$ cat config.mk
export PLATFORM = asap7
export DESIGN_NAME = mem_port_arbiter
export DESIGN_NICKNAME = d
export VERILOG_FILES = /design/src/rtl/mem_port_arbiter.sv
export SDC_FILE = /design/constraint.sdc
export NUM_CORES = 1
export LEC_CHECK = 0
export ABC_AREA = 1
export BUFFER_PORTS_ARGS = -buffer_cell BUFx2_ASAP7_75t_R
export CAP_MARGIN = 15
export CORE_MARGIN = 1
export CORE_UTILIZATION = 35
export CORNER = BC
export DETAILED_ROUTE_END_ITERATION = 10
export SETUP_SLACK_MARGIN = 30.0
export SLEW_MARGIN = 10
export SYNTH_ARGS = -nofsm -noshare
export SYNTH_HDL_FRONTEND = slang
export SYNTH_SLANG_ARGS = --single-unit
$ cat constraint.sdc
# times in ps, capacitances in fF
create_clock -name clk -period 190 [get_ports clk]
set_clock_uncertainty 20 [all_clocks]
set_input_delay 38 -clock clk [delete_from_list [all_inputs] [get_ports clk]]
set_output_delay 38 -clock clk [all_outputs]
set_load 1 [all_outputs]
$ cat src/rtl/mem_port_arbiter.sv
`timescale 1ns/1ps
// mem_port_arbiter: shares one req/ack memory between the fetch and
// data ports, with flush drop, anti-starvation and watchdog abort.
// Ports: clk/reset (sync, active-low); if_* fetch port; d_* data port;
// flush cancels fetch; mem_* memory handshake; err sticky timeout.
module mem_port_arbiter #(
  parameter int AW           = 32,
  parameter int DW           = 32,
  parameter int MAX_DATA_RUN = 4,
  parameter int TIMEOUT      = 255
) (
  input  logic          clk,
  input  logic          reset,
  input  logic          if_req,
  input  logic [AW-1:0] if_addr,
  output logic [DW-1:0] if_rdata,
  output logic          if_valid,
  output logic          if_busy,
  input  logic          d_req,
  input  logic          d_we,
  input  logic [AW-1:0] d_addr,
  input  logic [DW-1:0] d_wdata,
  input  logic [DW/8-1:0] d_be,
  output logic [DW-1:0] d_rdata,
  output logic          d_valid,
  output logic          d_busy,
  input  logic          flush,
  output logic          mem_req,
  output logic          mem_we,
  output logic [AW-1:0] mem_addr,
  output logic [DW-1:0] mem_wdata,
  output logic [DW/8-1:0] mem_be,
  input  logic          mem_ack,
  input  logic [DW-1:0] mem_rdata,
  output logic          err
);

  localparam int BW = DW / 8;
  localparam int RW = $clog2(MAX_DATA_RUN + 1);
  localparam int WW =
    (TIMEOUT > 0) ? $clog2(TIMEOUT + 1) : 1;
  localparam bit WD_EN = (TIMEOUT > 0);
  localparam logic [WW-1:0] WD_LAST =
    WD_EN ? WW'(TIMEOUT - 1) : '0;
  localparam logic [RW-1:0] RUN_MAX =
    RW'(MAX_DATA_RUN);

  typedef enum logic [1:0] {
    S_IDLE,
    S_FETCH,
    S_DATA,
    S_DROP
  } state_e;

  state_e          state_q;
  logic [RW-1:0]   run_q;
  logic [WW-1:0]   wd_q;
  logic [AW-1:0]   addr_q;
  logic            we_q;
  logic [DW-1:0]   wdata_q;
  logic [BW-1:0]   be_q;
  logic [DW-1:0]   if_rdata_q;
  logic [DW-1:0]   d_rdata_q;
  logic            if_valid_q;
  logic            d_valid_q;
  logic            err_q;

  logic if_pend;
  logic d_pend;
  logic grant_d;
  logic grant_f;
  logic wd_hit;

  // A port completing this cycle must not be re-granted on its
  // stale request; flush kills the fetch request outright.
  assign if_pend = if_req & ~if_valid_q & ~flush;
  assign d_pend  = d_req & ~d_valid_q;

  assign grant_d = d_pend &
    ~(if_pend & (run_q == RUN_MAX));
  assign grant_f = if_pend & ~grant_d;

  // Last permitted cycle of a granted access.
  assign wd_hit = WD_EN && (wd_q == WD_LAST);

  always_ff @(posedge clk) begin
    if (!reset) begin
      state_q    <= S_IDLE;
      run_q      <= '0;
      wd_q       <= '0;
      addr_q     <= '0;
      we_q       <= 1'b0;
      wdata_q    <= '0;
      be_q       <= '0;
      if_rdata_q <= '0;
      d_rdata_q  <= '0;
      if_valid_q <= 1'b0;
      d_valid_q  <= 1'b0;
      err_q      <= 1'b0;
    end else begin
      if_valid_q <= 1'b0;
      d_valid_q  <= 1'b0;
      wd_q       <= '0;
      unique case (state_q)
        S_IDLE: begin
          if (grant_d) begin
            state_q <= S_DATA;
            addr_q  <= d_addr;
            we_q    <= d_we;
            wdata_q <= d_wdata;
            be_q    <= d_be;
            run_q   <= if_pend ? run_q + RW'(1) : '0;
          end else if (grant_f) begin
            state_q <= S_FETCH;
            addr_q  <= if_addr;
            we_q    <= 1'b0;
            wdata_q <= '0;
            be_q    <= '1;
            run_q   <= '0;
          end
        end
        S_FETCH: begin
          if (mem_ack) begin
            state_q <= S_IDLE;
            if (!flush) begin
              if_rdata_q <= mem_rdata;
              if_valid_q <= 1'b1;
            end
          end else if (wd_hit) begin
            state_q <= S_IDLE;
            err_q   <= 1'b1;
            if (!flush) begin
              if_rdata_q <= '0;
              if_valid_q <= 1'b1;
            end
          end else if (flush) begin
            state_q <= S_DROP;
            wd_q    <= wd_q + WW'(1);
          end else begin
            wd_q <= wd_q + WW'(1);
          end
        end
        S_DATA: begin
          if (mem_ack) begin
            state_q   <= S_IDLE;
            d_valid_q <= 1'b1;
            if (!we_q) d_rdata_q <= mem_rdata;
          end else if (wd_hit) begin
            state_q   <= S_IDLE;
            err_q     <= 1'b1;
            d_valid_q <= 1'b1;
            d_rdata_q <= '0;
          end else begin
            wd_q <= wd_q + WW'(1);
          end
        end
        S_DROP: begin
          if (mem_ack) begin
            state_q <= S_IDLE;
          end else if (wd_hit) begin
            state_q <= S_IDLE;
            err_q   <= 1'b1;
          end else begin
            wd_q <= wd_q + WW'(1);
          end
        end
      endcase
    end
  end

  assign mem_req   = (state_q != S_IDLE);
  assign mem_we    = we_q;
  assign mem_addr  = addr_q;
  assign mem_wdata = wdata_q;
  assign mem_be    = be_q;

  assign if_rdata = if_rdata_q;
  assign if_valid = if_valid_q;
  assign d_rdata  = d_rdata_q;
  assign d_valid  = d_valid_q;
  assign err      = err_q;

  assign if_busy = if_req & ~if_valid_q;
  assign d_busy  = d_req & ~d_valid_q;

endmodule

==> results of run 1 <==
[layout make-up]
| class | instances | area share, % |
|---|---|---|
| clock buffers | 28 | 3.156 |
| clock inverters | 4 | 0.2079 |
| inverters | 164 | 4.010 |
| multi-input cells | 507 | 28.58 |
| flip-flops and latches | 149 | 22.13 |
| well taps | 128 | 1.901 |
| repair buffers | 901 | 40.02 |
[per-layer routing]
| layer | global-route usage [%] | wire length [um] | part of all wire [%] | up-vias |
|---|---|---|---|---|
| M5 | 3.273 | 148 | 4.0 | 0 |
| M1 | - | - | - | 4458 |
| M3 | 22.64 | 1869 | 51 | 746 |
| M4 | 5.241 | 403 | 11 | 158 |
| M7 | 0 | 0 | 0 | - |
| M6 | 0 | 0 | 0 | 0 |
| M2 | 22.32 | 1247 | 34 | 5828 |
[layout by cell type (no fill, tap or decap), types with 16 or more instances in the layout]
cell type	count
BUFx2	496
INVx1	129
NAND2x1	46
AND2x2	66
AOI21x1	88
AOI22x1	33
NAND3x1	16
DFFHQNx1	149
BUFx10	16
INVx2	31
NAND2x2	34
OAI21x1	17
AND3x1	40
NOR2x1	63
BUFx6f	53
AO21x1	65
BUFx3	331
BUFx12f	22
[power by group through the flow]
stage,Combinational (uW),Clock [uW],Sequential [uW]
final,2890,1460,1660
after detailed placement,1850,0,1690
after global routing,2990,1500,1660
after global placement,1850,0,1690
after floorplan,1290,0,1680
after CTS,2610,1470,1650
[synth_stat cells]
| master | count |
|---|---|
| XOR2x2 | 1 |
| NAND3x2 | 1 |
| NAND2x1 | 78 |
| AOI221x1 | 4 |
| INVx4 | 1 |
| BUFx3 | 18 |
| BUFx4f | 2 |
| INVx2 | 3 |
| AND2x2 | 81 |
| AOI21x1 | 88 |
| NAND2x2 | 2 |
| OAI21x1 | 17 |
| AOI22x1 | 33 |
| BUFx6f | 3 |
| INVx1 | 160 |
| NAND3x1 | 23 |
| AND3x1 | 41 |
| OR2x2 | 1 |
| AO32x1 | 1 |
| OA21x2 | 1 |
| BUFx2 | 33 |
| DFFHQNx1 | 149 |
| NOR2x1 | 69 |
| AO21x1 | 65 |
| NOR3x1 | 1 |
[kinds of logic (layout without fill, tap and decap cells)]
group / Yosys count / in the layout / share of synthesized area (%)
XOR/XNOR: 1 / 1 / 0.1494
AO/OA/AOI/OAI: 209 / 209 / 22.15
AND/OR/NAND/NOR: 297 / 297 / 26.13
flip-flops: 149 / 149 / 40.47
buffers and inverters: 220 / 1097 / 11.10
[sequential cells by signal (all words and copies together) (netlist names)]
| register | flops |
|---|---|
| if_valid | 1 |
| run_q | 3 |
| mem_addr | 32 |
| err | 1 |
| mem_wdata | 32 |
| d_valid | 1 |
| state_q | 2 |
| if_rdata | 32 |
| mem_we | 1 |
| mem_be | 4 |
| d_rdata | 32 |
| wd_q | 8 |
[repair_timing]
action / 4_1_cts / 5_1_grt
gates resized for setup: 298 / 48
cloned: 17 / 3
hold buffers: 295 / 61
pin swaps: 53 / 88
setup endpoints to repair: 287 / 287
endpoints found under the hold margin: 117 / 43
setup buffers: 87 / 51
[metrics by stage]
| stage | instances | util [%] | hold WS, ps | power, uW |
|---|---|---|---|---|
| floorplan | 876 | - | 18.85 | 2968 |
| global placement | 1335 | 45.85 | 22.23 | 3534 |
| detailed placement | 1335 | 45.85 | 21.93 | 3537 |
| CTS | 1766 | 61.13 | -9.914 | 5728 |
| global route | 1881 | 65.15 | -0.1287 | 6157 |
| finish | 1881 | 65.15 | 2.131 | 6008 |
[path summary, 6_finish.rpt]
kind                                              from                         end  slack, ps  cells past startpoint
worst min register to register  mem_be[3]$_SDFFE_PN0P_      mem_be[3]$_SDFFE_PN0P_         24                      1
worst max-delay path               if_valid$_SDFF_PN0_                    if_valid        -21                      4
worst max register to register     if_valid$_SDFF_PN0_       run_q[2]$_SDFFE_PN0P_        -12                      9
worst min-delay path                       d_wdata[26]  mem_wdata[26]$_SDFFE_PN0P_          2                      6
[critical path: stages, from the launching register on]
cell and delay (ps):
DFFHQNx1 44, BUFx3 18, BUFx3 12, INVx2 4
BUFx3 11
==> results.json, run 1 <==
{
  "hold_viol_final": 0,
  "grt_pass1_wl_um": 5356,
  "tightest_slew_ps": 99.80,
  "die_h_um": 19.51,
  "combPwrFrac_pct": 48.2,
  "start_util_pct": 35.62,
  "cts_buffers": 17,
  "p_int_uw": 4066,
  "layout_min_cycle_time_ps": 210.7,
  "clkPwrFrac_pct": 24.3,
  "clock_sinks": 149,
  "setup_ws_ps": -20.65,
  "end_kind": "output pin",
  "cts_htree_levels": 4,
  "grt_start_max_net_pins": 34,
  "yosysWarningCount": 1,
  "avgViaCountPerCell": 5.949,
  "period_share_pct": 110.9,
  "placed_area_um2": 138.2,
  "netlist_top_cells_area": "DFFHQNx1, AOI21x1, AND2x2, INVx1, NAND2x1",
  "pre_cts_ws_ps": -17.08,
  "nFillCells": 1375,
  "cp.required_ps": 132,
  "status": "finished with violations",
  "clk_latency_ps": 63,
  "core-area_um2": 301.4,
  "drt_first_iter_violations": 110,
  "syn_nets": 1015,
  "seq_power_share_pct": 27.6,
  "setup_viol": 146,
  "finalInstanceArea_um2": 196.4,
  "antenna_cells": 0,
  "clock-root-buffer": "BUFx4",
  "yosysUniqueCellTypes": 25,
  "wirelength_um": 3669,
  "syn-cell-area_um2": 107.4,
  "tns_ps": -925.0,
  "vias": 11190,
  "port_buffers": 277,
  "vdd_drop_max_mv": 9.073,
  "globalplace.congestion": 0.5595,
  "crit_arrival_ps": 153,
  "wl_per_cell_um": 1.951,
  "die-area_um2": 380.8,
  "worstPathMaxFanout": 3,
  "hold_path_class": "in -> reg",
  "ant_nets": 0,
  "track_usage_pct": 10.98,
  "start_kind": "register",
  "nNetsFinal": 1879,
  "switching_power_uw": 1941,
  "ios": 278,
  "fmax_mhz": 4747,
  "syn_area_per_cell_um2": 0.1225,
  "placement_rows": 64,
  "drc": 0,
  "powerDensity_mw_per_mm2": 30590,
  "rsz0062_at_grt": "true",
  "swShare_pct": 32.32,
  "grt_overflow": 0,
  "seq_area_um2": 43.45,
  "synthCells": 876,
  "ys_seq_area_share_pct": 40.47,
  "dp_hpwl_um": 2013,
  "clk_pin_slew_ps": 12,
  "die_x_um": 19.51,
  "dr.pass1.iters": 4,
  "ys_seq_elements": 149,
  "cellLeakagePower_uw": 0.1422,
  "grt_pass1_vias": 10582,
  "clk_path_buf_depth": 2,
  "synth_top_area_cell": "DFFHQNx1",
  "maxCapViolCount": 0,
  "cts_tree": "built",
  "worstSetupPathType": "reg -> out",
  "area_delta_synth_final_pct": 82.91,
  "violations": "negative setup slack",
  "multiInputGateArea_um2": 56.12,
  "slew_viol_final": 0,
  "layout-drive-gt1-share_pct": 62.81,
  "synth_top_area_share_pct": 40.47,
  "maxSlewHeadroom_pct": 68.81
}
Power figures use the tool's default switching activity.
==> run 2: changes to the inputs <==
--- a/config.mk
+++ b/config.mk
@@ -5,13 +5,13 @@
 export SDC_FILE = /design/constraint.sdc
 export NUM_CORES = 1
 export LEC_CHECK = 0
-export ABC_AREA = 1
 export BUFFER_PORTS_ARGS = -buffer_cell BUFx2_ASAP7_75t_R
 export CAP_MARGIN = 15
 export CORE_MARGIN = 1
 export CORE_UTILIZATION = 35
 export CORNER = BC
 export DETAILED_ROUTE_END_ITERATION = 10
+export REMOVE_ABC_BUFFERS = 1
 export SETUP_SLACK_MARGIN = 30.0
 export SLEW_MARGIN = 10
 export SYNTH_ARGS = -nofsm -noshare
==> constraint.sdc (replaced) <==
# times in ps, capacitances in fF
create_clock -name clk -period 240 [get_ports clk]
set_clock_uncertainty 20 [all_clocks]
set_input_delay 48 -clock clk [delete_from_list [all_inputs] [get_ports clk]]
set_output_delay 48 -clock clk [all_outputs]
set_load 1 [all_outputs]
==> results.json, run 2 <==
{
  "ys_seq_elements": 149,
  "slowest_stage": "DFFHQNx1",
  "vias": 8761,
  "cpPeakStageDelay_ps": 41,
  "min_to": "mem_wdata[6]$_SDFFE_PN0P_",
  "clock_sinks": 149,
  "drc": 0,
  "syn_area_per_cell_um2": 0.1261,
  "end_kind": "output pin",
  "netlist_top_cells_area": "DFFHQNx1, OA21x2, AO32x1, AND2x2, INVx1",
  "cts_buffers": 17,
  "ys_async_sr_fraction_pct": 0,
  "clk_pin_slew_ps": 14,
  "placedCellCount": 1150,
  "worstSetupPathType": "reg -> out",
  "clock-root-buffer": "BUFx4",
  "start_util_pct": 35.77,
  "hp-start": "d_wdata[6]",
  "grt_pass1_vias": 8248,
  "dr.pass1.iters": 4,
  "crit_arrival_ps": 157,
  "grt_start_max_net_pins": 51,
  "multiInputGateArea_um2": 43.78,
  "rsz0062_at_grt": "true",
  "dp_hpwl_um": 1739,
  "clk_path_buf_depth": 2,
  "cts_htree_levels": 4,
  "powerDensity_mw_per_mm2": 18100,
  "grt_pass1_wl_um": 3996,
  "hold_slack_ps": 2.504,
  "layout-drive-gt1-share_pct": 63.60,
  "nNetsFinal": 1376,
  "maxSlewHeadroom_pct": 74.23,
  "nFillCells": 1442,
  "port_buffers": 277,
  "die_h_um": 18.79,
  "yosysWarningCount": 1,
  "worstPathMaxFanout": 2,
  "synthCells": 782,
  "r2r_slack_ps": 17,
  "hold_viol_final": 0,
  "period_share_pct": 93.78,
  "path_delay_family": "flip-flops",
  "cellLeakagePower_uw": 0.09818,
  "antenna_cells": 0,
  "cp_num_buf_inv": 3,
  "die_x_um": 18.79,
  "core-area_um2": 275.7,
  "slew_viol_final": 0,
  "r2r-end": "d_rdata[21]$_SDFFE_PN0P_",
  "grt_overflow": 0,
  "seq_area_um2": 43.46,
  "final_cell_mix": "BUFx2, DFFHQNx1, INVx1",
  "ant_nets": 0,
  "die-area_um2": 352.9,
  "synth_common_cells": "DFFHQNx1, INVx1, OA21x2",
  "avgViaCountPerCell": 6.386,
  "whs_path_depth": 4,
  "tightest_slew_ps": 82.46,
  "synth_top_area_share_pct": 44.06,
  "placed_area_um2": 120.8,
  "wl_per_cell_um": 1.971,
  "cp.required_ps": 172,
  "wirelength_um": 2704,
  "maxCapViolCount": 0,
  "layout_min_cycle_time_ps": 225.1,
  "setup_viol": 0,
  "start_kind": "register",
  "reg2reg_from": "wd_q[6]$_SDFF_PP0_",
  "hold_path_class": "in -> reg",
  "finalPower_uw": 2591,
  "placement_rows": 61,
  "yosysUniqueCellTypes": 31,
  "vdd_drop_max_mv": 5.339,
  "syn-cell-area_um2": 98.62,
  "area_delta_synth_final_pct": 45.14,
  "globalplace.congestion": 0.5509,
  "final_cells": 1372,
  "ys_seq_area_share_pct": 44.06,
  "r2r_cells": 7,
  "drt_first_iter_violations": 136,
  "finalInstanceArea_um2": 143.1,
  "synth_ff_type": "DFFHQNx1",
  "yosysMostFrequentCell": "DFFHQNx1",
  "clk_latency_ps": 62,
  "path_cells": "NAND2x1 > INVx2 > BUFx12f > BUFx6f",
  "synth_top_area_cell": "DFFHQNx1",
  "status": "completed",
  "ios": 278,
  "track_usage_pct": 8.910,
  "fmax_mhz": 4443,
  "cts_tree": "built",
  "final_common_cell": "BUFx2"
}
==> run 2: what timing repair did <==
action,4_1_cts,5_1_grt
setup buffers,11,9
pin swaps,7,14
gates resized for setup,20,20
hold buffers,139,24
gates cloned,2,5
setup endpoints to repair,68,61
endpoints found under the hold margin,136,24
==> run 2: worst max-delay path by stage <==
stage	start	endpoint	cells after the start	slack (ps)
global route	d_valid$_SDFF_PN0_	d_busy	4	6
detailed placement	if_req	state_q[1]$_SDFFE_PN0P_	7	12
global placement	if_req	state_q[1]$_SDFFE_PN0P_	7	14
floorplan	if_req	state_q[0]$_SDFFE_PN0P_	5	-78
CTS	d_valid$_SDFF_PN0_	d_busy	4	13
finish	d_valid$_SDFF_PN0_	d_busy	4	15
==> run 2: area by class of cell <==
type                       count  share of cell area (%)
multi-input combinational    426                   30.59
sequential                   149                   30.37
timing repair buffer         498                   27.57
inverter                     145                   4.472
clock buffer                  18                   2.516
tap                          122                   2.485
clock inverter                14                   1.997
==> run 2: per-layer routing <==
metal	vias up	part of all wire [%]	wire length, um	GRT usage [%]
M7	-	0	0	0
M6	0	0	0	0
M5	0	4.4	118	2.909
M4	150	12	316	4.333
M3	592	44	1190	16.54
M2	4520	40	1079	20.22
M1	3499	-	-	-
==> run 2: report_power, final <==
part | leakage [uW] | internal, uW | switching (uW)
logic | 0.0690 | 340 | 262
registers | 0.0244 | 1030 | 18.6
clock network | 0.00476 | 474 | 465
==> run 2: cell families (layout without fill, tap and decap cells) <==
group / after synthesis / in the layout / share of synthesized area [%]
simple gates: 178 / 178 / 17.71
compound gates: 244 / 244 / 25.95
xor+xnor: 4 / 4 / 0.6505
buf+inv: 207 / 675 / 11.64
flops: 149 / 149 / 44.06
==> run 2: worst reg2reg max path, stage delays in order, from the launching register on <==
cell and delay (ps):
DFFHQNx1 39, OR3x1 24, OR5x1 32, BUFx3 17, OA21x2 25, BUFx12f 19, OA21x2 25, OA21x2 17
==> run 2: per-stage QoR <==
step	TNS (ps)	util (%)	worst slack, ps
2_1_floorplan	-4947	-	-78.33
3_3_place_gp	0	43.83	14.07
3_5_place_dp	0	43.83	12.00
4_1_cts	0	50.52	13.28
5_1_grt	0	51.91	6.480
6_report	0	51.91	14.92
